<file path="src/rtl/seq_multiplier_pkg.sv">
`default_nettype none
// ============================================================================
// Module      : seq_multiplier_pkg
// Description : Shared constants and state encoding for the sequential
//               shift-and-add multiplier and its ALU/control path.
// Contents    : SM_N           operand/product width
//               SM_ITERATIONS  number of RUN iterations
//               SM_CNT_W       width of the iteration counter
//               sm_state_e     IDLE / RUN / DONE state encoding
// Revision    : 1.0  initial release
// ============================================================================
package seq_multiplier_pkg;

    localparam int SM_N          = 32;
    localparam int SM_ITERATIONS = 32;
    localparam int SM_CNT_W      = $clog2(SM_ITERATIONS);

    typedef enum logic [1:0] {
        IDLE = 2'd0,
        RUN  = 2'd1,
        DONE = 2'd2
    } sm_state_e;

endpackage : seq_multiplier_pkg
`default_nettype wire

</file>
<file path="src/rtl/seq_multiplier_shift_left.sv">
`default_nettype none
// ============================================================================
// Module      : shift_left
// Description : Purely combinational logical left shift; bits shifted out
//               past the top are discarded.
// Ports       : in     [W-1:0]   value to shift
//               shift  [SW-1:0]  shift distance
//               out    [W-1:0]   in << shift, truncated to W bits
// Revision    : 1.0  initial release
// ============================================================================
module shift_left #(
    parameter int W  = 32,
    parameter int SW = 5
) (
    input  logic [W-1:0]  in,
    input  logic [SW-1:0] shift,
    output logic [W-1:0]  out
);

    assign out = in << shift;

endmodule : shift_left
`default_nettype wire

</file>
<file path="src/rtl/seq_multiplier.sv">
`default_nettype none
// ============================================================================
// Module      : seq_multiplier
// Description : Unsigned 32x32 -> 32 (low word) sequential multiplier.
//               One shift-and-add iteration per clock; 32 iterations per
//               operation regardless of operand values.
// Ports       : clk      single clock, rising edge
//               rst      asynchronous active-high reset
//               start    request a multiply (sampled in IDLE or DONE)
//               a, b     multiplicand / multiplier, captured on acceptance
//               busy     high while iterating (RUN)
//               done     one-cycle pulse, product valid
//               product  low N bits of a*b, held until the next done
// Revision    : 1.0  initial release
// ============================================================================
module seq_multiplier
    import seq_multiplier_pkg::*;
#(
    parameter int N = SM_N
) (
    input  logic         clk,
    input  logic         rst,
    input  logic         start,
    input  logic [N-1:0] a,
    input  logic [N-1:0] b,
    output logic         busy,
    output logic         done,
    output logic [N-1:0] product
);

    localparam logic [SM_CNT_W-1:0] LAST_CNT = SM_CNT_W'(SM_ITERATIONS - 1);

    sm_state_e           state_q, state_d;
    logic [SM_CNT_W-1:0] cnt_q, cnt_d;
    logic [N-1:0]        a_reg_q, a_reg_d;
    logic [N-1:0]        b_reg_q, b_reg_d;
    logic [N-1:0]        acc_q, acc_d;
    logic [N-1:0]        product_q, product_d;
    logic                busy_q, busy_d;
    logic                done_q, done_d;

    logic [N-1:0]        shifted;
    logic [N-1:0]        addend;
    logic [N-1:0]        acc_sum;

    shift_left #(
        .W  (N),
        .SW (SM_CNT_W)
    ) u_shift_left (
        .in    (a_reg_q),
        .shift (cnt_q),
        .out   (shifted)
    );

    // Partial product for this iteration; the add wraps modulo 2^N.
    assign addend  = b_reg_q[cnt_q] ? shifted : '0;
    assign acc_sum = acc_q + addend;

    always_comb begin
        state_d   = state_q;
        cnt_d     = cnt_q;
        a_reg_d   = a_reg_q;
        b_reg_d   = b_reg_q;
        acc_d     = acc_q;
        product_d = product_q;
        busy_d    = busy_q;
        done_d    = 1'b0;

        case (state_q)
            IDLE, DONE: begin
                if (start) begin
                    a_reg_d = a;
                    b_reg_d = b;
                    acc_d   = '0;
                    cnt_d   = '0;
                    state_d = RUN;
                    busy_d  = 1'b1;
                end else begin
                    state_d = IDLE;
                    busy_d  = 1'b0;
                end
            end
            RUN: begin
                // start is deliberately not looked at here.
                acc_d = acc_sum;
                cnt_d = cnt_q + SM_CNT_W'(1);
                if (cnt_q == LAST_CNT) begin
                    // Last iteration: publish the sum including this step's add.
                    product_d = acc_sum;
                    state_d   = DONE;
                    busy_d    = 1'b0;
                    done_d    = 1'b1;
                end
            end
            default: begin
                state_d = IDLE;
                busy_d  = 1'b0;
            end
        endcase
    end

    always_ff @(posedge clk or posedge rst) begin
        if (rst) begin
            state_q   <= IDLE;
            cnt_q     <= '0;
            a_reg_q   <= '0;
            b_reg_q   <= '0;
            acc_q     <= '0;
            product_q <= '0;
            busy_q    <= 1'b0;
            done_q    <= 1'b0;
        end else begin
            state_q   <= state_d;
            cnt_q     <= cnt_d;
            a_reg_q   <= a_reg_d;
            b_reg_q   <= b_reg_d;
            acc_q     <= acc_d;
            product_q <= product_d;
            busy_q    <= busy_d;
            done_q    <= done_d;
        end
    end

    assign busy    = busy_q;
    assign done    = done_q;
    assign product = product_q;

endmodule : seq_multiplier
`default_nettype wire

</file>
<file path="config.mk">
export PLATFORM = asap7
export DESIGN_NAME = seq_multiplier
export DESIGN_NICKNAME = d
export VERILOG_FILES = /design/src/rtl/seq_multiplier_pkg.sv /design/src/rtl/seq_multiplier_shift_left.sv /design/src/rtl/seq_multiplier.sv
export SDC_FILE = /design/constraint.sdc
export NUM_CORES = 1
export LEC_CHECK = 0
export BUFFER_PORTS_ARGS = -buffer_cell BUFx2_ASAP7_75t_R
export CORE_ASPECT_RATIO = 0.8
export CORE_MARGIN = 0.5
export CORE_UTILIZATION = 29
export CORNER = BC
export CTS_BUF_LIST = BUFx2_ASAP7_75t_R
export CTS_CLUSTER_SIZE = 24
export DETAILED_ROUTE_END_ITERATION = 6
export RECOVER_POWER = 50
export SYNTH_ARGS = -nofsm -noshare
export SYNTH_HDL_FRONTEND = slang
export SYNTH_SLANG_ARGS = --single-unit
</file>
<file path="constraint.sdc">
# times in ps, capacitances in fF
create_clock -name clk -period 780 [get_ports clk]
set_input_delay 39 -clock clk [delete_from_list [all_inputs] [get_ports clk]]
set_output_delay 39 -clock clk [all_outputs]
set_load 0.5 [all_outputs]
</file>
<file path="asap7_excerpts/config.mk">
# Some lines of asap7/config.mk
# The design's config.mk overrides what is set with ?=.
export DONT_USE_CELLS          = *x1p*_ASAP7* *xp*_ASAP7*
export DONT_USE_CELLS          += SDF* ICG*
export IO_PLACER_H             ?= M4
export IO_PLACER_V             ?= M5
export MIN_ROUTING_LAYER       ?= M2
export MIN_CLK_ROUTING_LAYER   ?= M4
export MAX_ROUTING_LAYER       ?= M7
</file>
<file path="asap7_excerpts/tech.lef">
# Some lines of asap7/lef/asap7_tech_1x_201209.lef
LAYER M2
  TYPE ROUTING ;
  DIRECTION HORIZONTAL ;
  WIDTH 0.018 ;
  PITCH 0.045 0.036 ;
END M2
LAYER M3
  TYPE ROUTING ;
  DIRECTION VERTICAL ;
  PITCH 0.036 ;
  WIDTH 0.018 ;
END M3
LAYER M4
  TYPE ROUTING ;
  DIRECTION HORIZONTAL ;
  PITCH 0.048 ;
  WIDTH 0.024 ;
END M4
LAYER M5
  TYPE ROUTING ;
  DIRECTION VERTICAL ;
  PITCH 0.048 ;
  WIDTH 0.024 ;
END M5
LAYER M6
  TYPE ROUTING ;
  DIRECTION HORIZONTAL ;
  PITCH 0.064 ;
  WIDTH 0.032 ;
END M6
LAYER M7
  TYPE ROUTING ;
  DIRECTION VERTICAL ;
  PITCH 0.064 ;
  WIDTH 0.032 ;
  TYPE ROUTING ;
  DIRECTION VERTICAL ;
END M7
# Some lines of asap7/lef/asap7sc7p5t_28_R_1x_220121a.lef
SITE asap7sc7p5t
  CLASS CORE ;
  SIZE 0.054 BY 0.270 ;
END asap7sc7p5t
</file>
<file path="asap7_excerpts/setRC.tcl">
# Some lines of asap7/setRC.tcl
# kohm/um and fF/um, for estimates until the routed wires are extracted.
set_layer_rc -layer M2 -resistance 4.62311E-02 -capacitance 1.84542E-01
set_layer_rc -layer M3 -resistance 3.63251E-02 -capacitance 1.53955E-01
set_layer_rc -layer M4 -resistance 2.03083E-02 -capacitance 1.89434E-01
set_layer_rc -layer M5 -resistance 1.93005E-02 -capacitance 1.71593E-01
set_layer_rc -layer M6 -resistance 1.18619E-02 -capacitance 1.76146E-01
set_layer_rc -layer M7 -resistance 1.25311E-02 -capacitance 1.47030E-01
set_wire_rc -signal -resistance 3.23151E-02 -capacitance 1.73323E-01
set_wire_rc -clock -resistance 5.13971E-02 -capacitance 1.44549E-01
</file>
<file path="asap7_excerpts/cells.lib">
/* Excerpt of the cell library that the flow read, with its values unchanged. It holds, for a
   selection of cell families, the type with the most instances after synthesis of the first run.
   Some cells of the worst setup path after synthesis of the first run are included. Delay tables
   are given for some arcs of that path, cut to the rows and columns near its slews and loads. Of an
   arc's conditions, only those that set its delay on the path are kept. Units and nominal
   conditions, the same in each file, are given once. Other cells, attributes and tables are
   omitted. */
/* asap7/lib/NLDM/asap7sc7p5t_AO_RVT_FF_nldm_211120.lib.gz */
library (asap7sc7p5t_AO_RVT_FF_nldm_211120) {
  delay_model : table_lookup;
  capacitive_load_unit (1,ff);
  leakage_power_unit : "1pW";
  time_unit : "1ps";
  voltage_unit : "1V";
  nom_temperature : 0;
  nom_voltage : 0.77;
  operating_conditions (PVT_0P77V_0C) {
    process : 1;
    temperature : 0;
    voltage : 0.77;
  }
  lu_table_template (delay_template_7x7_x1) {
    variable_1 : input_net_transition;
    variable_2 : total_output_net_capacitance;
  }
  cell (AOI211x1_ASAP7_75t_R) {
    area : 0.17496;
    pin (Y) {
      direction : output;
      function : "(!A1 * !B * !C) + (!A2 * !B * !C)";
      timing () {
        related_pin : "A1";
        timing_sense : negative_unate;
        timing_type : combinational;
        cell_fall (delay_template_7x7_x1) {
          index_1 ("10, 20, 40");
          index_2 ("1.44, 2.88");
          values ( \
            "15.143, 21.05", \
            "17.0942, 22.98", \
            "20.3469, 26.8467" \
          );
        }
      }
    }
    pin (A1) {
      direction : input;
      capacitance : 0.91577;
      rise_capacitance : 0.9071;
      fall_capacitance : 0.91577;
    }
    pin (A2) {
      direction : input;
      capacitance : 0.997;
      rise_capacitance : 0.981187;
      fall_capacitance : 0.997;
    }
    pin (B) {
      direction : input;
      capacitance : 0.975073;
      rise_capacitance : 0.958762;
      fall_capacitance : 0.975073;
    }
    pin (C) {
      direction : input;
      capacitance : 1.05968;
      rise_capacitance : 1.05968;
      fall_capacitance : 1.05803;
    }
  }
}
/* asap7/lib/NLDM/asap7sc7p5t_INVBUF_RVT_FF_nldm_220122.lib.gz */
library (asap7sc7p5t_INVBUF_RVT_FF_nldm_211120) {
  lu_table_template (delay_template_7x7_x1) {
    variable_1 : input_net_transition;
    variable_2 : total_output_net_capacitance;
  }
  cell (BUFx6f_ASAP7_75t_R) {
    area : 0.1458;
    pin (Y) {
      direction : output;
      function : "A";
      timing () {
        related_pin : "A";
        timing_sense : positive_unate;
        timing_type : combinational;
        cell_fall (delay_template_7x7_x1) {
          index_1 ("10, 20");
          index_2 ("5.76, 11.52");
          values ( \
            "14.9841, 17.745", \
            "18.0847, 20.795" \
          );
        }
      }
    }
    pin (A) {
      direction : input;
      capacitance : 1.33316;
      rise_capacitance : 1.33316;
      fall_capacitance : 1.32962;
    }
  }
  cell (INVx4_ASAP7_75t_R) {
    area : 0.08748;
    pin (Y) {
      direction : output;
      function : "!A";
      timing () {
        related_pin : "A";
        timing_sense : negative_unate;
        timing_type : combinational;
        cell_fall (delay_template_7x7_x1) {
          index_1 ("10, 20");
          index_2 ("5.76, 11.52");
          values ( \
            "7.83062, 11.2904", \
            "9.94438, 14.2799" \
          );
        }
      }
    }
    pin (A) {
      direction : input;
      capacitance : 2.5933;
      rise_capacitance : 2.5933;
      fall_capacitance : 2.58961;
    }
  }
}
/* asap7/lib/NLDM/asap7sc7p5t_OA_RVT_FF_nldm_211120.lib.gz */
library (asap7sc7p5t_OA_RVT_FF_nldm_211120) {
  lu_table_template (delay_template_7x7_x1) {
    variable_1 : input_net_transition;
    variable_2 : total_output_net_capacitance;
  }
  cell (OA211x2_ASAP7_75t_R) {
    area : 0.11664;
    pin (Y) {
      direction : output;
      function : "(A1 * B * C) + (A2 * B * C)";
      timing () {
        related_pin : "A1";
        timing_sense : positive_unate;
        timing_type : combinational;
        cell_fall (delay_template_7x7_x1) {
          index_1 ("20, 40");
          index_2 ("1.44, 2.88");
          values ( \
            "25.5373, 28.3181", \
            "29.6306, 32.4652" \
          );
        }
      }
    }
    pin (A1) {
      direction : input;
      capacitance : 0.541166;
      rise_capacitance : 0.536639;
      fall_capacitance : 0.541166;
    }
    pin (A2) {
      direction : input;
      capacitance : 0.570419;
      rise_capacitance : 0.570067;
      fall_capacitance : 0.570419;
    }
    pin (B) {
      direction : input;
      capacitance : 0.437017;
      rise_capacitance : 0.437017;
      fall_capacitance : 0.430291;
    }
    pin (C) {
      direction : input;
      capacitance : 0.447261;
      rise_capacitance : 0.447261;
      fall_capacitance : 0.439142;
    }
  }
  cell (OA21x2_ASAP7_75t_R) {
    area : 0.10206;
    leakage_power () {
      value : 118.393;
    }
    pin (Y) {
      direction : output;
      function : "(A1 * B) + (A2 * B)";
    }
    pin (A1) {
      direction : input;
      capacitance : 0.618357;
      rise_capacitance : 0.61012;
      fall_capacitance : 0.618357;
    }
    pin (A2) {
      direction : input;
      capacitance : 0.64849;
      rise_capacitance : 0.64849;
      fall_capacitance : 0.648421;
    }
    pin (B) {
      direction : input;
      capacitance : 0.636321;
      rise_capacitance : 0.636321;
      fall_capacitance : 0.629252;
    }
  }
}
/* asap7/lib/NLDM/asap7sc7p5t_SIMPLE_RVT_FF_nldm_211120.lib.gz */
library (asap7sc7p5t_SIMPLE_RVT_FF_nldm_250407) {
  lu_table_template (delay_template_7x7) {
    variable_1 : input_net_transition;
    variable_2 : total_output_net_capacitance;
  }
  cell (FAx1_ASAP7_75t_R) {
    area : 0.20412;
    pin (CON) {
      direction : output;
      function : "(!A * !B) + (!A * !CI) + (!B * !CI)";
      timing () {
        related_pin : "B";
        timing_sense : negative_unate;
        timing_type : combinational;
        when : "(!A * CI)";
        cell_rise (delay_template_7x7) {
          index_1 ("5, 10, 20");
          index_2 ("1.44, 2.88");
          values ( \
            "18.8182, 26.2972", \
            "20.2073, 27.7432", \
            "23.1567, 30.7468" \
          );
        }
      }
    }
    pin (SN) {
      direction : output;
      function : "(A * B * !CI) + (A * !B * CI) + (!A * B * CI) + (!A * !B * !CI)";
    }
    pin (A) {
      direction : input;
      capacitance : 2.04328;
      rise_capacitance : 2.04328;
      fall_capacitance : 2.0414;
    }
    pin (B) {
      direction : input;
      capacitance : 2.24198;
      rise_capacitance : 2.23871;
      fall_capacitance : 2.24198;
    }
    pin (CI) {
      direction : input;
      capacitance : 1.65129;
      rise_capacitance : 1.64904;
      fall_capacitance : 1.65129;
    }
  }
  cell (NAND2x1_ASAP7_75t_R) {
    area : 0.08748;
    cell_leakage_power : 73.0228;
    leakage_power () {
      value : 73.0228;
    }
    pin (Y) {
      direction : output;
      function : "(!A) + (!B)";
    }
    pin (A) {
      direction : input;
      capacitance : 1.07898;
      rise_capacitance : 1.07898;
      fall_capacitance : 1.04531;
    }
    pin (B) {
      direction : input;
      capacitance : 1.08055;
      rise_capacitance : 1.07894;
      fall_capacitance : 1.08055;
    }
  }
}
/* asap7/lib/NLDM/asap7sc7p5t_SEQ_RVT_FF_nldm_220123.lib */
library (asap7sc7p5t_SEQ_RVT_FF_nldm_220123) {
  cell (DFFASRHQNx1_ASAP7_75t_R) {
    area : 0.37908;
    leakage_power () {
      value : 190.671;
    }
    pin (QN) {
      direction : output;
      function : "IQN";
    }
    pin (CLK) {
      direction : input;
      capacitance : 0.503152;
      rise_capacitance : 0.503152;
      fall_capacitance : 0.502958;
    }
    pin (D) {
      direction : input;
      capacitance : 0.623429;
      rise_capacitance : 0.623429;
      fall_capacitance : 0.620511;
    }
    pin (RESETN) {
      direction : input;
      capacitance : 0.802909;
      rise_capacitance : 0.802909;
      fall_capacitance : 0.800303;
    }
    pin (SETN) {
      direction : input;
      capacitance : 1.16446;
      rise_capacitance : 1.16211;
      fall_capacitance : 1.16446;
    }
    ff (IQN,IQNN) {
      clear : "!SETN";
      clocked_on : "CLK";
      next_state : "!D";
      preset : "!RESETN";
    }
  }
}
</file>
# --- Word-level counts from Yosys, hierarchy flattened ---
# Index checks and enable logic that the tools add are counted.
word_totals:
  regBits: 137
  input_bits: 67
  out_inout_bits: 34
  elab_cells: 38
classes:
  add_sub_neg: 2
  order_cmp: 1
  n_eq_ne: 5
  shifts: 1
  mux: 15
  reduce_logical: 6
op_table:
  columns: ["cell", "count"]
  rows:
  - ["$mux 32", 2]
  - ["$pmux 32 s2", 1]
  - ["$add 32x32->32", 1]
  - ["$shl 32x5->32", 1]
  - ["$pmux 5 s2", 1]
  - ["$lt 5x6->1 const B", 1]
  - ["$mux 1", 6]
  - ["$reduce_and 2->1", 3]
  - ["$add 5x1->5 const B", 1]
  - ["$bmux 1 s5", 1]
  - ["$eq 5x5->1 const B", 1]
  - ["$mux 5", 1]
  - ["$ne 2x2->1 const B", 2]
  - ["$pmux 2 s2", 1]
  - ["$eq 2x1->1 const B", 1]
  - ["$eq 2x2->1 const B", 1]
  - ["$logic_not 2->1", 1]
  - ["$mux 2", 1]
  - ["$pmux 1 s2", 1]
  - ["$reduce_bool 2->1", 1]
  - ["$reduce_or 2->1", 1]

# --- Longest topological paths before layout ---
# Gate-level depths: netlist of the first run.
logic_depth:
  depth_word: 5
  ltp_mapped: 18
  mapped_depth_nobuf: 15

# --- Modules after synthesis ---
# From an unflattened synthesis of the first run, not the netlist that was laid out.
hier_totals:
  cells_unflattened: 1386
  area_unflattened_um2: 177.745
modules_own_cells:
  columns: ["module", "n_inst", "cells_each", "area_each_um2", "seq_area_each_um2"]
  rows:
  - ["seq_multiplier", 1, 1108, 148.731, 51.555]
  - ["shift_left", 1, 278, 29.014, 0.000]

# --- Least setup slack after synthesis of the first run ---
# Ideal clock, no wire load.
synth_timing:
  kind: "register -> register"
  startpoint: "register cnt_q[0]"
  endpoint: "register product_q[28], in the netlist product[28]"
  setup_ps: 5.9
  arrival_time_ps: 411.3
  required_time_ps: 774.1
  slack_ps: 362.7
  path_stages_with_launch: 19
  path_buffers: 3
  synth_period_minus_slack_ps: 417.3
  path_cell_list: "DFFASRHQNx1 > BUFx6f > INVx4 > BUFx6f > AO21x1 > AO222x2 > BUFx3 > OR3x1 > FAx1 > INVx1 > OR5x1 > AO211x2 > AOI22x1 > AO31x2 > AOI211x1 > OA211x2 > OA21x2 > OR3x1 > OA211x2"
synth_via:
  elab_chain_cells: 4
  word_cells_on_any_way: 7
  cone_classes: "add/sub: 1; eq/ne: 1; shift: 1; mux: 3; reduce/logical: 1"
synth_rtl:
  columns: ["element", "line", "text"]
  rows:
  - ["start, declared", "seq_multiplier.sv:34", "logic [SM_CNT_W-1:0] cnt_q, cnt_d;"]
  - ["start signal, assigned", "seq_multiplier.sv:114", "cnt_q <= cnt_d;"]
  - ["$bmux 1 s5", "seq_multiplier.sv:56", "assign addend = b_reg_q[cnt_q] ? shifted : '0;"]
  - ["$mux 1 (not written as such)", "seq_multiplier.sv:56", null]
  - ["$mux 32", "seq_multiplier.sv:56", null]
  - ["$add 32x32->32", "seq_multiplier.sv:57", "assign acc_sum = acc_q + addend;"]
  - ["end signal, assigned", "seq_multiplier.sv:118", "product_q <= product_d;"]
  - ["end, declared", "seq_multiplier.sv:38", "logic [N-1:0] product_q, product_d;"]
# Several ways; a longest one is shown, not always the timed one. The select of a mux whose other input is x is not followed.
# A chain may end at the register's enable or synchronous reset.

# --- Worst setup path after layout of the first run ---
layout_timing:
  startpoint: "register cnt_q[0]"
  endpoint: "register product_q[30], in the netlist product[30]"
# The elaborated chain is that of the path after synthesis.

# --- The excerpt's cells in the synthesized netlist of the first run ---
synth_cell_usage:
  columns: ["cell_type", "count", "total_area_um2"]
  rows:
  - ["DFFASRHQNx1", 136, 51.555]
  - ["NAND2x1", 121, 10.585]
  - ["OA21x2", 119, 12.145]
  - ["OA211x2", 70, 8.165]
  - ["AOI211x1", 13, 2.274]
  - ["BUFx6f", 5, 0.729]
  - ["FAx1", 1, 0.204]
  - ["INVx4", 1, 0.087]
  - ["types not in the excerpt (43)", 946, 97.992]
  - ["total", 1412, 183.737]

# --- Slew, load and delay along the worst setup path after synthesis of the first run ---
# Ideal clock, no wire load.
synth_launch:
  kind: "register -> register"
  launch_clk_at_ps: 0.0
synth_path_arcs:
  columns: ["cell_type", "arc", "edge_in_out", "in_slew_ps", "fanout", "output_load_fF", "arc_delay_ps"]
  rows:
  - ["DFFASRHQNx1", "CLK to QN", "rise to rise", 0.0, 1, 1.33, 38.4]
  - ["BUFx6f", "A to Y", "rise to rise", 17.7, 8, 8.59, 17.8]
  - ["INVx4", "A to Y", "rise to fall", 12.2, 8, 7.46, 9.4]
  - ["BUFx6f", "A to Y", "fall to fall", 12.1, 10, 6.25, 15.9]
  - ["AO21x1", "A1 to Y", "fall to fall", 8.8, 1, 0.58, 15.0]
  - ["AO222x2", "A2 to Y", "fall to fall", 6.9, 1, 0.69, 30.0]
  - ["BUFx3", "A to Y", "fall to fall", 9.3, 10, 8.10, 19.8]
  - ["OR3x1", "A to Y", "fall to fall", 16.5, 1, 2.24, 26.0]
  - ["FAx1", "B to CON", "fall to rise", 16.1, 3, 2.84, 29.4]
  - ["INVx1", "A to Y", "rise to fall", 49.0, 1, 0.52, 8.8]
  - ["OR5x1", "B to Y", "fall to fall", 11.8, 1, 0.95, 29.9]
  - ["AO211x2", "A2 to Y", "fall to fall", 12.6, 2, 1.85, 19.4]
  - ["AOI22x1", "B2 to Y", "fall to rise", 8.8, 3, 2.85, 15.3]
  - ["AO31x2", "A3 to Y", "rise to rise", 25.9, 2, 1.99, 19.3]
  - ["AOI211x1", "A1 to Y", "rise to fall", 11.4, 3, 2.24, 18.7]
  - ["OA211x2", "A1 to Y", "fall to fall", 30.0, 3, 2.17, 29.0]
  - ["OA21x2", "A1 to Y", "fall to fall", 13.1, 4, 3.95, 22.7]
  - ["OR3x1", "B to Y", "fall to fall", 14.2, 1, 0.44, 20.2]
  - ["OA211x2", "C to Y", "fall to fall", 7.3, 1, 0.62, 26.2]
synth_path_end:
  arrival_time_ps: 411.3
  required_time_ps: 774.1
  slack_ps: 362.7

==> results.md, run 1 <==
- The run finished, with violations left.
- The final reports fail on capacitance limit, slew limit.
- For the final database, setup skew stands at 8.685 ps.
- Setup violations remaining at the end of the flow were counted as 0.
- The detailed placement HPWL is 3815 um.
- The number of different library cells used by synthesis comes to 51.
- In this run the tool buffered the top-level ports with 100 buffer cells.
- The post-detailed-route DRC marker count is 0.
- Clock tree synthesis inserted a total of 17 buffers.
- The later-pin clock latency in the skew report is 72 ps.
- The tree is rooted in a BUFx2.
- By instance count, the leading cell after synthesis is DFFASRHQNx1.
- Buffers added to address setup during post-CTS repair amount to 0.
- The data required time at the worst endpoint is 835 ps.
- The sequential fraction of the synthesis area is 28.06%.
- The clock tree synthesis step divided the H-tree into 4 levels.
- The detailed-route via count is 15470.
- After synthesis, the largest area contributor takes up 28.06% of total cell area.
- Cells with a size suffix above 1 make up 43.76% of the layout.
- Counting every sink on the clock net gives 136.
- DFFASRHQNx1 takes more of the synthesized area than any other cell.
- In this run the worst path has a maximum fanout of 60.
- The maximum count of clock buffers along a single path is 2.
- The effective utilization at floorplan is 29.20%.
- Counting cells, the worst reg-to-reg path comes to 13.
- The critical setup path kind is flop to flop.
- Setup repair after global routing left no endpoint under its margin.
- After clock tree synthesis, the flow added hold-fix buffers numbering 124.
- The remaining number of nets flagged by the antenna check after routing is 0.
- The placement row count is 83.
- The slew of the pin with the lowest slew margin is 429.2 ps.
- Counting flops with an async set or reset pin after synthesis yields a share of 100.0%.
- Across every metal layer, demand over resource in global routing totals 8.752%.
- In the synthesized netlist, the number of instances is 1412.
- The wire length of the first global-routing pass is 7604 um.
- Fill cells in the final layout number 3009.
- Wires add up to 5037 um.
- In this run the tightest slew margin relative to its limit is -34.13%.
- The final layout contains 1810 nets.
- In this run the worst setup path begins at cnt_q[0]$_DFFE_PP0P_.
- The most instantiated flip-flop cell in the synthesis netlist is DFFASRHQNx1.
- The average instance in the mapped netlist occupies 0.1301 um2.
- The register-to-register setup slack is 249 ps.
- The utilization of the core after routing is 33.90%.
- The capturing instance or port of the critical path is product[30]$_DFFE_PP0P_.
- STA classifies the critical path startpoint as a flop.
- Global routing finished with a remaining overflow of 0.
- The core region is 629.3 um2.
- The count of endpoints failing hold in the final timing report is 0.
- The post-cts repair resize count is 0.
- Yosys attributes the largest share of cell area to DFFASRHQNx1 (28%), OA21x2 (6.6%), NAND2x1 (5.8%), AND2x2 (5.1%), AO21x1 (4.6%).
- The number of global-route vias before repair is 13610.
- The number of warnings issued by yosys is 1.
- The floorplan step defined a die boundary enclosing 685.2 um2.
- STA classifies the critical path endpoint as a flop.
- The number of top-level pins is 101.
- The floorplan step set the die height to 23.51 um.
- After detailed routing, the average wire length per cell comes to 2.566 um.
- In the final timing run, aggregate negative setup slack is 0 ps.
- TritonCTS built the clock tree.
- The number of diodes is 0.
- The synthesized design contains 136 register bits.
- The detailed-router iteration count before antenna repair is 6.
- The maximum frequency from static timing analysis is 1884 MHz.
- The critical register-to-register path startpoint is cnt_q[0]$_DFFE_PP0P_.
- In this run the horizontal extent of the chip is 29.14 um.
- In this run, the number of DRC markers left after iteration 0 of detailed routing was 355.
- The synthesized netlist occupies a cell area of 183.7 um2.
- The post-layout minimum cycle time is 530.9 ps.
- The final max-slew violation count is 117.
- At the end of routability-driven placement, the weighted congestion stood at 0.6038.
- The worst reg2reg path endpoint is product[30]$_DFFE_PP0P_.
- Sorting the synthesized cells by how often they occur yields DFFASRHQNx1 (136), NAND2x1 (121), OA21x2 (119), INVx1 (116), AND2x2 (107).
- The worst path arrival time is 586 ps.
- The worst path uses 68.07% of the clock period.
- The tool flagged a number of max-cap violations equal to 1.
- The class of the tightest hold or removal check is input port to flop.
- Clock-pin slew was measured on the worst setup and hold paths at 38 ps.
- The area added between synthesis and finish is 16.11%.
- The maximum number of pins on one net before global-route repair is 99.
- After detailed routing, the number of vias per cell comes to 7.880.
[per-layer routing]
metal | GRT usage, % | wire length, um | up-vias
M1 | - | - | 5658
M2 | 21.46 | 2030 | 8745
M3 | 16.89 | 2377 | 955
M4 | 3.294 | 565 | 108
M5 | 1.070 | 62 | 2
M6 | 0 | 2 | 0
M7 | 0 | 0 | -
[layout by cell type, fill, tap and decap left out, types with 29 or more instances in the layout]
cell / synthesis / routed
OR3x1: 55 / 55
OA21x2: 119 / 119
AOI21x1: 29 / 29
TIEHIx1: 1 / 136
OA211x2: 70 / 70
NAND2x1: 121 / 121
DFFASRHQNx1: 136 / 136
NOR2x1: 30 / 30
INVx1: 116 / 116
AO32x1: 53 / 53
AND3x1: 47 / 47
XNOR2x2: 39 / 39
AO21x1: 96 / 96
BUFx2: 70 / 277
AND2x2: 107 / 107
OR2x2: 47 / 47
[flip-flops by register name, summed over array words and instances, names as in the netlist]
| signal | flops |
|---|---|
| product | 32 |
| a_reg_q | 32 |
| done | 1 |
| acc_q | 32 |
| state_q | 2 |
| b_reg_q | 32 |
| cnt_q | 5 |
[through the flow]
| step | setup WS (ps) | std cells | instance area [um2] | hold slack (ps) |
|---|---|---|---|---|
| floorplan | 362.7 | 1547 | 189.6 | 38.60 |
| global placement | 289.4 | 1772 | 196.1 | 47.61 |
| detailed placement | 285.3 | 1772 | 196.1 | 47.14 |
| CTS | 275.1 | 1928 | 210.9 | 0.07710 |
| global route | 255.2 | 1963 | 213.3 | 0.9528 |
| finish | 249.1 | 1963 | 213.3 | 6.805 |
[logic make-up after synthesis]
logic type / count (synthesis) / share of synthesized area (%)
other: 1 / 0.02381
buffers and inverters: 211 / 7.189
AOI/OAI and AO/OA: 514 / 34.14
DFF: 136 / 28.06
and+or+nand+nor: 480 / 24.69
adders and majority gates: 18 / 1.325
xor gates and xnor gates: 52 / 4.571
[final cells by class]
class	instances	area, um2	area share (%)
multi-input combinational	1064	118.9	55.75
tie	136	5.949	2.788
inverter	117	5.161	2.419
timing repair buffer	270	19.89	9.322
tap	208	6.065	2.843
clock buffer	17	1.239	0.5809
clock inverter	15	4.549	2.132
sequential	136	51.55	24.17
[how the worst min path moves through the flow]
stage                       startpoint  slack [ps]                      end  cells after the start
2_1_floorplan     acc_q[0]$_DFFE_PP0P_          39     acc_q[0]$_DFFE_PP0P_                      1
3_3_place_gp    b_reg_q[4]$_DFFE_PP0P_          48   b_reg_q[4]$_DFFE_PP0P_                      2
3_5_place_dp   b_reg_q[14]$_DFFE_PP0P_          47  b_reg_q[14]$_DFFE_PP0P_                      2
4_1_cts                           a[2]        0.08   a_reg_q[2]$_DFFE_PP0P_                      4
5_1_grt                          a[18]           1  a_reg_q[18]$_DFFE_PP0P_                      4
6_report                         a[18]           7  a_reg_q[18]$_DFFE_PP0P_                      4
[worst max-delay path, cell delays in order, from the launching register on]
cell	delay, ps
DFFASRHQNx1	76
BUFx3	43
AND2x2	59
OA211x2	36
AO221x1	37
NAND2x1	24
AOI22x1	17
XNOR2x2	29
AND2x2	19
AND3x1	27
AO21x1	26
AND5x1	39
OR3x1	15
OA211x2	19
Power of run 1 is not shown: default switching activity piles up to over one toggle a cycle in this logic, so the estimate is an artifact.
==> run 2: changes to the inputs <==
Clock period 780 ps to 560 ps, I/O delays scaled along.
==> run 2 against run 1 <==
The flow still finishes with violations (capacitance limit, slew limit). First-iteration DRC count grew 14%. Die area is the same. Setup slack lost 190 ps. Critical path depth is the same. Fmax grew 6.0%. Non-clock buffer count grew 65. Wire length grew 2.4%. Global-route usage grew 0.17 points. Sequential share of layout area shrank 0.46 points. Register-to-register slack lost 190 ps.
==> results.md, run 2 (synthesis gave the netlist of run 1 again) <==
- The relative slew slack is -37.17%.
- Wires add up to 5156 um.
- Setup repair after global routing left no endpoint under its margin.
- Along the worst hold path, the cell count comes to 5.
- The number of global-route vias before repair came to 13870.
- Fill cells in the final layout number 2974.
- The clock transition time at the flip-flop clock pins of the worst setup and hold paths is 38 ps.
- The routability congestion estimate is 0.6148.
- In this run the core area contains 83 standard-cell rows.
- The startpoint identified for the worst register-to-register timing path is cnt_q[1]$_DFFE_PP0P_.
- For this run, the post-layout net count is 1875.
- The area added between synthesis and finish is 18.39%.
- TritonCTS created 17 clock buffers.
- The clock tree root buffer cell is BUFx2.
- The min-delay analysis places its worst path in the category input port to flop.
- For this design, the slowest cell found on the critical path is DFFASRHQNx1.
- After floorplanning, the core was sized to cover 629.3 um2.
- Of the cells placed in the final design, the portion with a size suffix greater than 1 is 45.77%.
- The flow ran to the end, but the final reports show violations.
- For this design, the sink count on the clock tree is 136.
- Buffers placed on the I/O ports in this run total 100.
- Once placement finished, the instance area stood at 196.8 um2.
- The startpoint of the most critical hold path is a[25].
- Once the floorplan was initialized, standard cells occupied 29.20% of the core.
- Once the clock tree was built, the setup fixing pass inserted 0 buffers.
- Counting along the longest clock path gives a buffer depth of 2.
- The critical path crosses 13 cells after its start point.
- Dividing the final minimum period by the clock period gives 89.45%.
- The worst path arrival time is 557 ps.
- The category of the worst setup path capture point is a flop.
- In this run the number of H-tree levels came out at 4.
- The signal on the critical path passes through BUFx6f > NAND2x1 > OA211x2 > OR3x1 > NAND2x1 > AOI221x1 > OA211x2 > OA21x2 > MAJx2 > MAJx2 > AO21x1 > OR5x1 > NAND3x1.
- The library cell used most frequently in the layout, excluding fill and tap cells, is BUFx2.
- The number of diodes is 0.
- The launching element of the worst setup path is cnt_q[1]$_DFFE_PP0P_.
- The wire length of the first global-routing pass is 7720 um.
- The post-detailed-route DRC marker count is 0.
- The final max-slew violation count came to 58.
- The biggest cell delay along the critical path is 67 ps.
- The setup TNS is 0 ps.
- The remaining number of nets flagged by the antenna check after routing is 0.
- The path depth of the worst reg2reg path is 13.
- The data required time at the worst endpoint is 616 ps.
- Setup violations remaining at the end of the flow were counted as 0.
- By startpoint and endpoint, the worst setup path is classified as flop to flop.
- The detailed-router iteration count before antenna repair is 5.
- The library cells used most frequently in the layout, excluding fill and tap cells, are BUFx2 (335), DFFASRHQNx1 (136), TIEHIx1 (136), NAND2x1 (121), OA21x2 (119).
- STA classifies the critical path startpoint as a flop.
- The average wire per standard cell is 2.542 um.
- Detailed routing inserted a total of 15830 vias.
- The number of top-level pins is 101.
- The post-cts repair resize count is 0.
- For the finished layout, the period the worst path requires is 500.9 ps.
- Entering global routing, the biggest net connects 97 pins.
- The utilization of the core after routing is 34.57%.
- The design area is 217.5 um2.
- The largest fanout on the critical path is 96.
- Across the routed clock network, the largest skew measured is 9.622 ps.
- In this design, the largest share of critical-path delay is due to compound AO/OA/AOI/OAI gates.
- The tool flagged a number of max-cap violations equal to 1.
- For this run the aggregate overflow at the end of global routing stands at 0.
- The die boundary height is 23.51 um.
- The die covers 685.2 um2.
- The global-route total usage across every layer is 8.923%.
- After detailed routing, the number of vias per cell comes to 7.805.
- The later-pin clock latency in the skew report is 73 ps.
- At the pin with the least slew margin, the transition time is 438.9 ps.
- The detailed placement HPWL is 3879 um.
- The maximum frequency from static timing analysis is 1996 MHz.
- From left edge to right edge, the die measures 29.14 um.
- The checks that failed: capacitance limit, slew limit.
- The detailed router finished its first iteration with 406 violations.
- TritonCTS built the clock tree.
- Together, buffers and inverters on the worst path number 1.
- The count of endpoints failing hold in the final timing report is 0.
run 2: what timing repair did:
item                                    4_1_cts  5_1_grt
endpoints found under the hold margin       114       27
endpoints found under the setup margin        0        0
hold buffers                                190       27
run 2: worst paths after layout:
| path | endpoint | slack, ps |
|---|---|---|
| min reg2reg | acc_q[0]$_DFFE_PP0P_ | 50 |
| max in group asynchronous | acc_q[4]$_DFFE_PP0P_ | 275 |
| max reg2reg | acc_q[30]$_DFFE_PP0P_ | 59 |
| min in group asynchronous | product[29]$_DFFE_PP0P_ | 67 |
| min | a_reg_q[25]$_DFFE_PP0P_ | 5 |
| max | acc_q[30]$_DFFE_PP0P_ | 59 |
run 2: layout make-up:
class / instances / area [um2] / area share, %
well taps: 208 / 6.065 / 2.788
multi-input cells: 1064 / 118.9 / 54.68
inverters: 117 / 5.161 / 2.373
tie cells: 136 / 5.949 / 2.735
repair buffers: 335 / 24.79 / 11.39
flip-flops and latches: 136 / 51.55 / 23.70
clock buffers: 17 / 1.239 / 0.5697
clock inverters: 15 / 3.835 / 1.763
run 2: per-stage QoR:
stage          instances  hold slack, ps  setup slack [ps]
5_1_grt             2028         0.04238             59.04
4_1_cts             2001         0.02012             76.25
2_1_floorplan       1547           32.88             142.7
3_5_place_dp        1779           44.51             82.61
3_3_place_gp        1779           44.34             88.38
6_report            2028           4.777             59.08
run 2: worst register-to-register path: cells and delay by family (launching register included):
family                     cells  stage delay [ps]
and+or+nand+nor                5              175
AOI/OAI and AO/OA              5              167
DFF                            1               67
adders and majority gates      2               43
buffers and inverters          1               35
run 2: layer usage:
layer	global-route usage [%]	wire length, um
M2	21.89	2075
M3	17.09	2413
M4	3.338	585
M5	1.276	79
M6	0	2
M7	0	0
Power of run 2 is left out for the same reason.
==> run 3: changes to the inputs <==
--- a/config.mk
+++ b/config.mk
@@ -8,3 +8,3 @@
 export BUFFER_PORTS_ARGS = -buffer_cell BUFx2_ASAP7_75t_R
-export CORE_ASPECT_RATIO = 0.8
+export CORE_ASPECT_RATIO = 0.7
 export CORE_MARGIN = 0.5
--- a/constraint.sdc
+++ b/constraint.sdc
@@ -4,2 +4,2 @@
 set_output_delay 28 -clock clk [all_outputs]
-set_load 0.5 [all_outputs]
+set_load 2 [all_outputs]
==> run 3 against run 2 <==
The flow still finishes with violations (capacitance limit, slew limit). Critical path depth is the same. Core utilization fell by 0.20 points. Hold slack improved by 1.3 ps. Final cell count fell by 1.6%. Via count decreased by 0.33%. Final area decreased by 1.4%. Die area about the same. Non-clock buffer count shrank 18.
==> results.md, run 3 (synthesis gave the netlist of run 1 again) <==
- In this run the vertical extent of the chip is 22.06 um.
- Dividing the detail-routed via count by the number of cells gives 7.908.
- The area added between synthesis and finish is 16.77%.
- The sequential standard cell area is 51.55 um2.
- The clock tree root buffer cell is BUFx2.
- The number of diodes is 0.
- The post-layout minimum cycle time is 496.3 ps.
- The checks that failed: capacitance limit, slew limit.
- The total setup buffers inserted after CTS is 0.
- The setup path with the least slack is of type flop to flop.
- Entering global routing, the biggest net connects 98 pins.
- The library cell used most frequently in the layout, excluding fill and tap cells, is BUFx2.
- The number of clock buffers inserted by TritonCTS is 17.
- The run finished, with violations left.
- The post-cts repair resize count is 0.
- Of all nets on the critical path, the largest fanout is 34.
- Setup repair after global routing left no endpoint under its margin.
- The worst path arrival time is 550 ps.
- The total of buffers placed on input and output ports is 100.
- Global routing used 8.818% of the available tracks.
- The final max-slew violation count is 107.
- Fill cells in the final layout number 3001.
- Once detail routing completed, the nets flagged for antenna violations numbered 0.
- The first global-routing pass estimated 7593 um of wire.
- Dividing the detail-routed wire length by the instance count gives 2.551 um.
- The core region is 624.2 um2.
- After clock tree synthesis, the clock-pin slew on the worst setup and hold paths is 33 ps.
- The number of global-route vias before repair was 13650.
- Summed over all layers, the global routing overflow is 0.
- The number of top-level pins is 101.
- The horizontal extent of the die is 31.09 um.
- The count of endpoints failing hold in the final timing report is 0.
- The category of the worst setup path capture point is a flop.
- No sink is reached through more buffers than the 2 on the longest clock path.
- The depth of the CTS H-tree is 4.
- The launching element type of the critical path is a flop.
- The later-pin clock latency in the skew report is 70 ps.
- The detailed-route via count is 15780.
- In the layout the commonest cells are BUFx2 (314), DFFASRHQNx1 (136), TIEHIx1 (136), NAND2x1 (120), OA21x2 (119).
- Of the available clock period, the critical path in the final layout requires 88.63%.
- The relative slew slack is -27.77%.
- The effective utilization at floorplan is 29.44%.
- The routability congestion estimate is 0.6227.
- The detailed-router iteration count before antenna repair is 4.
- Clock skew on the completed layout was measured at 7.199 ps.
- Setup violations remaining at the end of the flow were counted as 0.
- The slew of the pin with the lowest slew margin is 408.9 ps.
- The detailed placement HPWL is 3893 um.
- The first-iteration detailed-routing DRC count is 394.
- STA puts the critical path data required time at 613 ps.
- The final layout contains 1857 nets.
- The class of the tightest hold or removal check is input port to flop.
- The tool flagged a number of max-cap violations equal to 1.
- The floorplan has 77 rows.
- In the routed design, unresolved DRC markers number 0.
- Of the cells placed in the final design, the portion with a size suffix greater than 1 is 45.28%.
- The area occupied by multi-input gates is 119.0 um2.
- The TritonCTS clock tree is done.
- The floorplan step defined a die boundary enclosing 685.7 um2.
- The clock sink total is 136.
- After routing, the total negative slack on setup checks comes to 0 ps.
- The total detailed-routing wirelength is 5090 um.
- The maximum frequency from static timing analysis is 2015 MHz.
==> run 3: changes by cell type in the layout (fill, tap and decap cells not counted), moves of 3 or more <==
cell / previous run / this run
BUFx2: 335 / 314
CKINVDCx5p33: 1 / 4
CKINVDCx6p67: 4 / 1
CKINVDCx8: 5 / 0
INVx2: 0 / 3
INVx4: 1 / 4
==> run 3: stage by stage <==
step | setup WS [ps] | area (um2) | hold slack [ps] | utilization (%) | instances
floorplan | 142.7 | 189.6 | 32.88 | - | 1547
finish | 63.65 | 214.5 | 6.073 | 34.37 | 1995
CTS | 74.88 | 213.1 | 0.2239 | 34.14 | 1974
detailed placement | 83.02 | 196.7 | 44.49 | 31.51 | 1768
global placement | 91.90 | 196.7 | 44.37 | 31.51 | 1768
global route | 53.27 | 214.5 | 0.08768 | 34.37 | 1995
==> run 3: layout make-up <==
cell class                      instances  area share [%]
Multi-Input combinational cell       1064           55.46
Sequential cell                       136           24.03
Timing Repair Buffer                  317           10.99
Tie cell                              136           2.773
Tap cell                              193           2.623
Inverter                              117           2.406
Clock inverter                         15           1.142
Clock buffer                           17          0.5776
==> run 3: final timing paths <==
path / startpoint / end / slack [ps] / cells after the start
max: cnt_q[0]$_DFFE_PP0P_ / product[30]$_DFFE_PP0P_ / 64 / 13
min: a[5] / a_reg_q[5]$_DFFE_PP0P_ / 6 / 5
max reg2reg: cnt_q[0]$_DFFE_PP0P_ / product[30]$_DFFE_PP0P_ / 64 / 13
min reg2reg: product[21]$_DFFE_PP0P_ / product[21]$_DFFE_PP0P_ / 50 / 2
max in group asynchronous: rst / b_reg_q[6]$_DFFE_PP0P_ / 287 / 5
min in group asynchronous: rst / product[0]$_DFFE_PP0P_ / 84 / 4
==> run 3: what timing repair did <==
action / 4_1_cts / 5_1_grt
hold endpoints to repair: 121 / 21
hold buffers: 174 / 21
setup endpoints to repair: 0 / 0
==> run 3: routing by layer <==
layer / vias to the layer above / GRT usage (%) / wire (um)
M6: 0 / 0.4466 / 27
M5: 6 / 1.078 / 69
M4: 97 / 3.240 / 601
M2: 8876 / 22.17 / 2085
M3: 1045 / 16.44 / 2307
M7: - / 0 / 0
M1: 5752 / - / -
==> run 3: critical path: stages (launching register included) <==
cell and delay (ps):
DFFASRHQNx1 75, INVx4 30, BUFx3 42, AND2x2 39
AOI221x1 50, NAND2x1 35, AOI22x1 22, XNOR2x2 27
AND2x2 18, AND3x1 25, AO21x1 24, AND5x1 40
OR3x1 16, OA211x2 19
Power of run 3 is left out for the same reason.
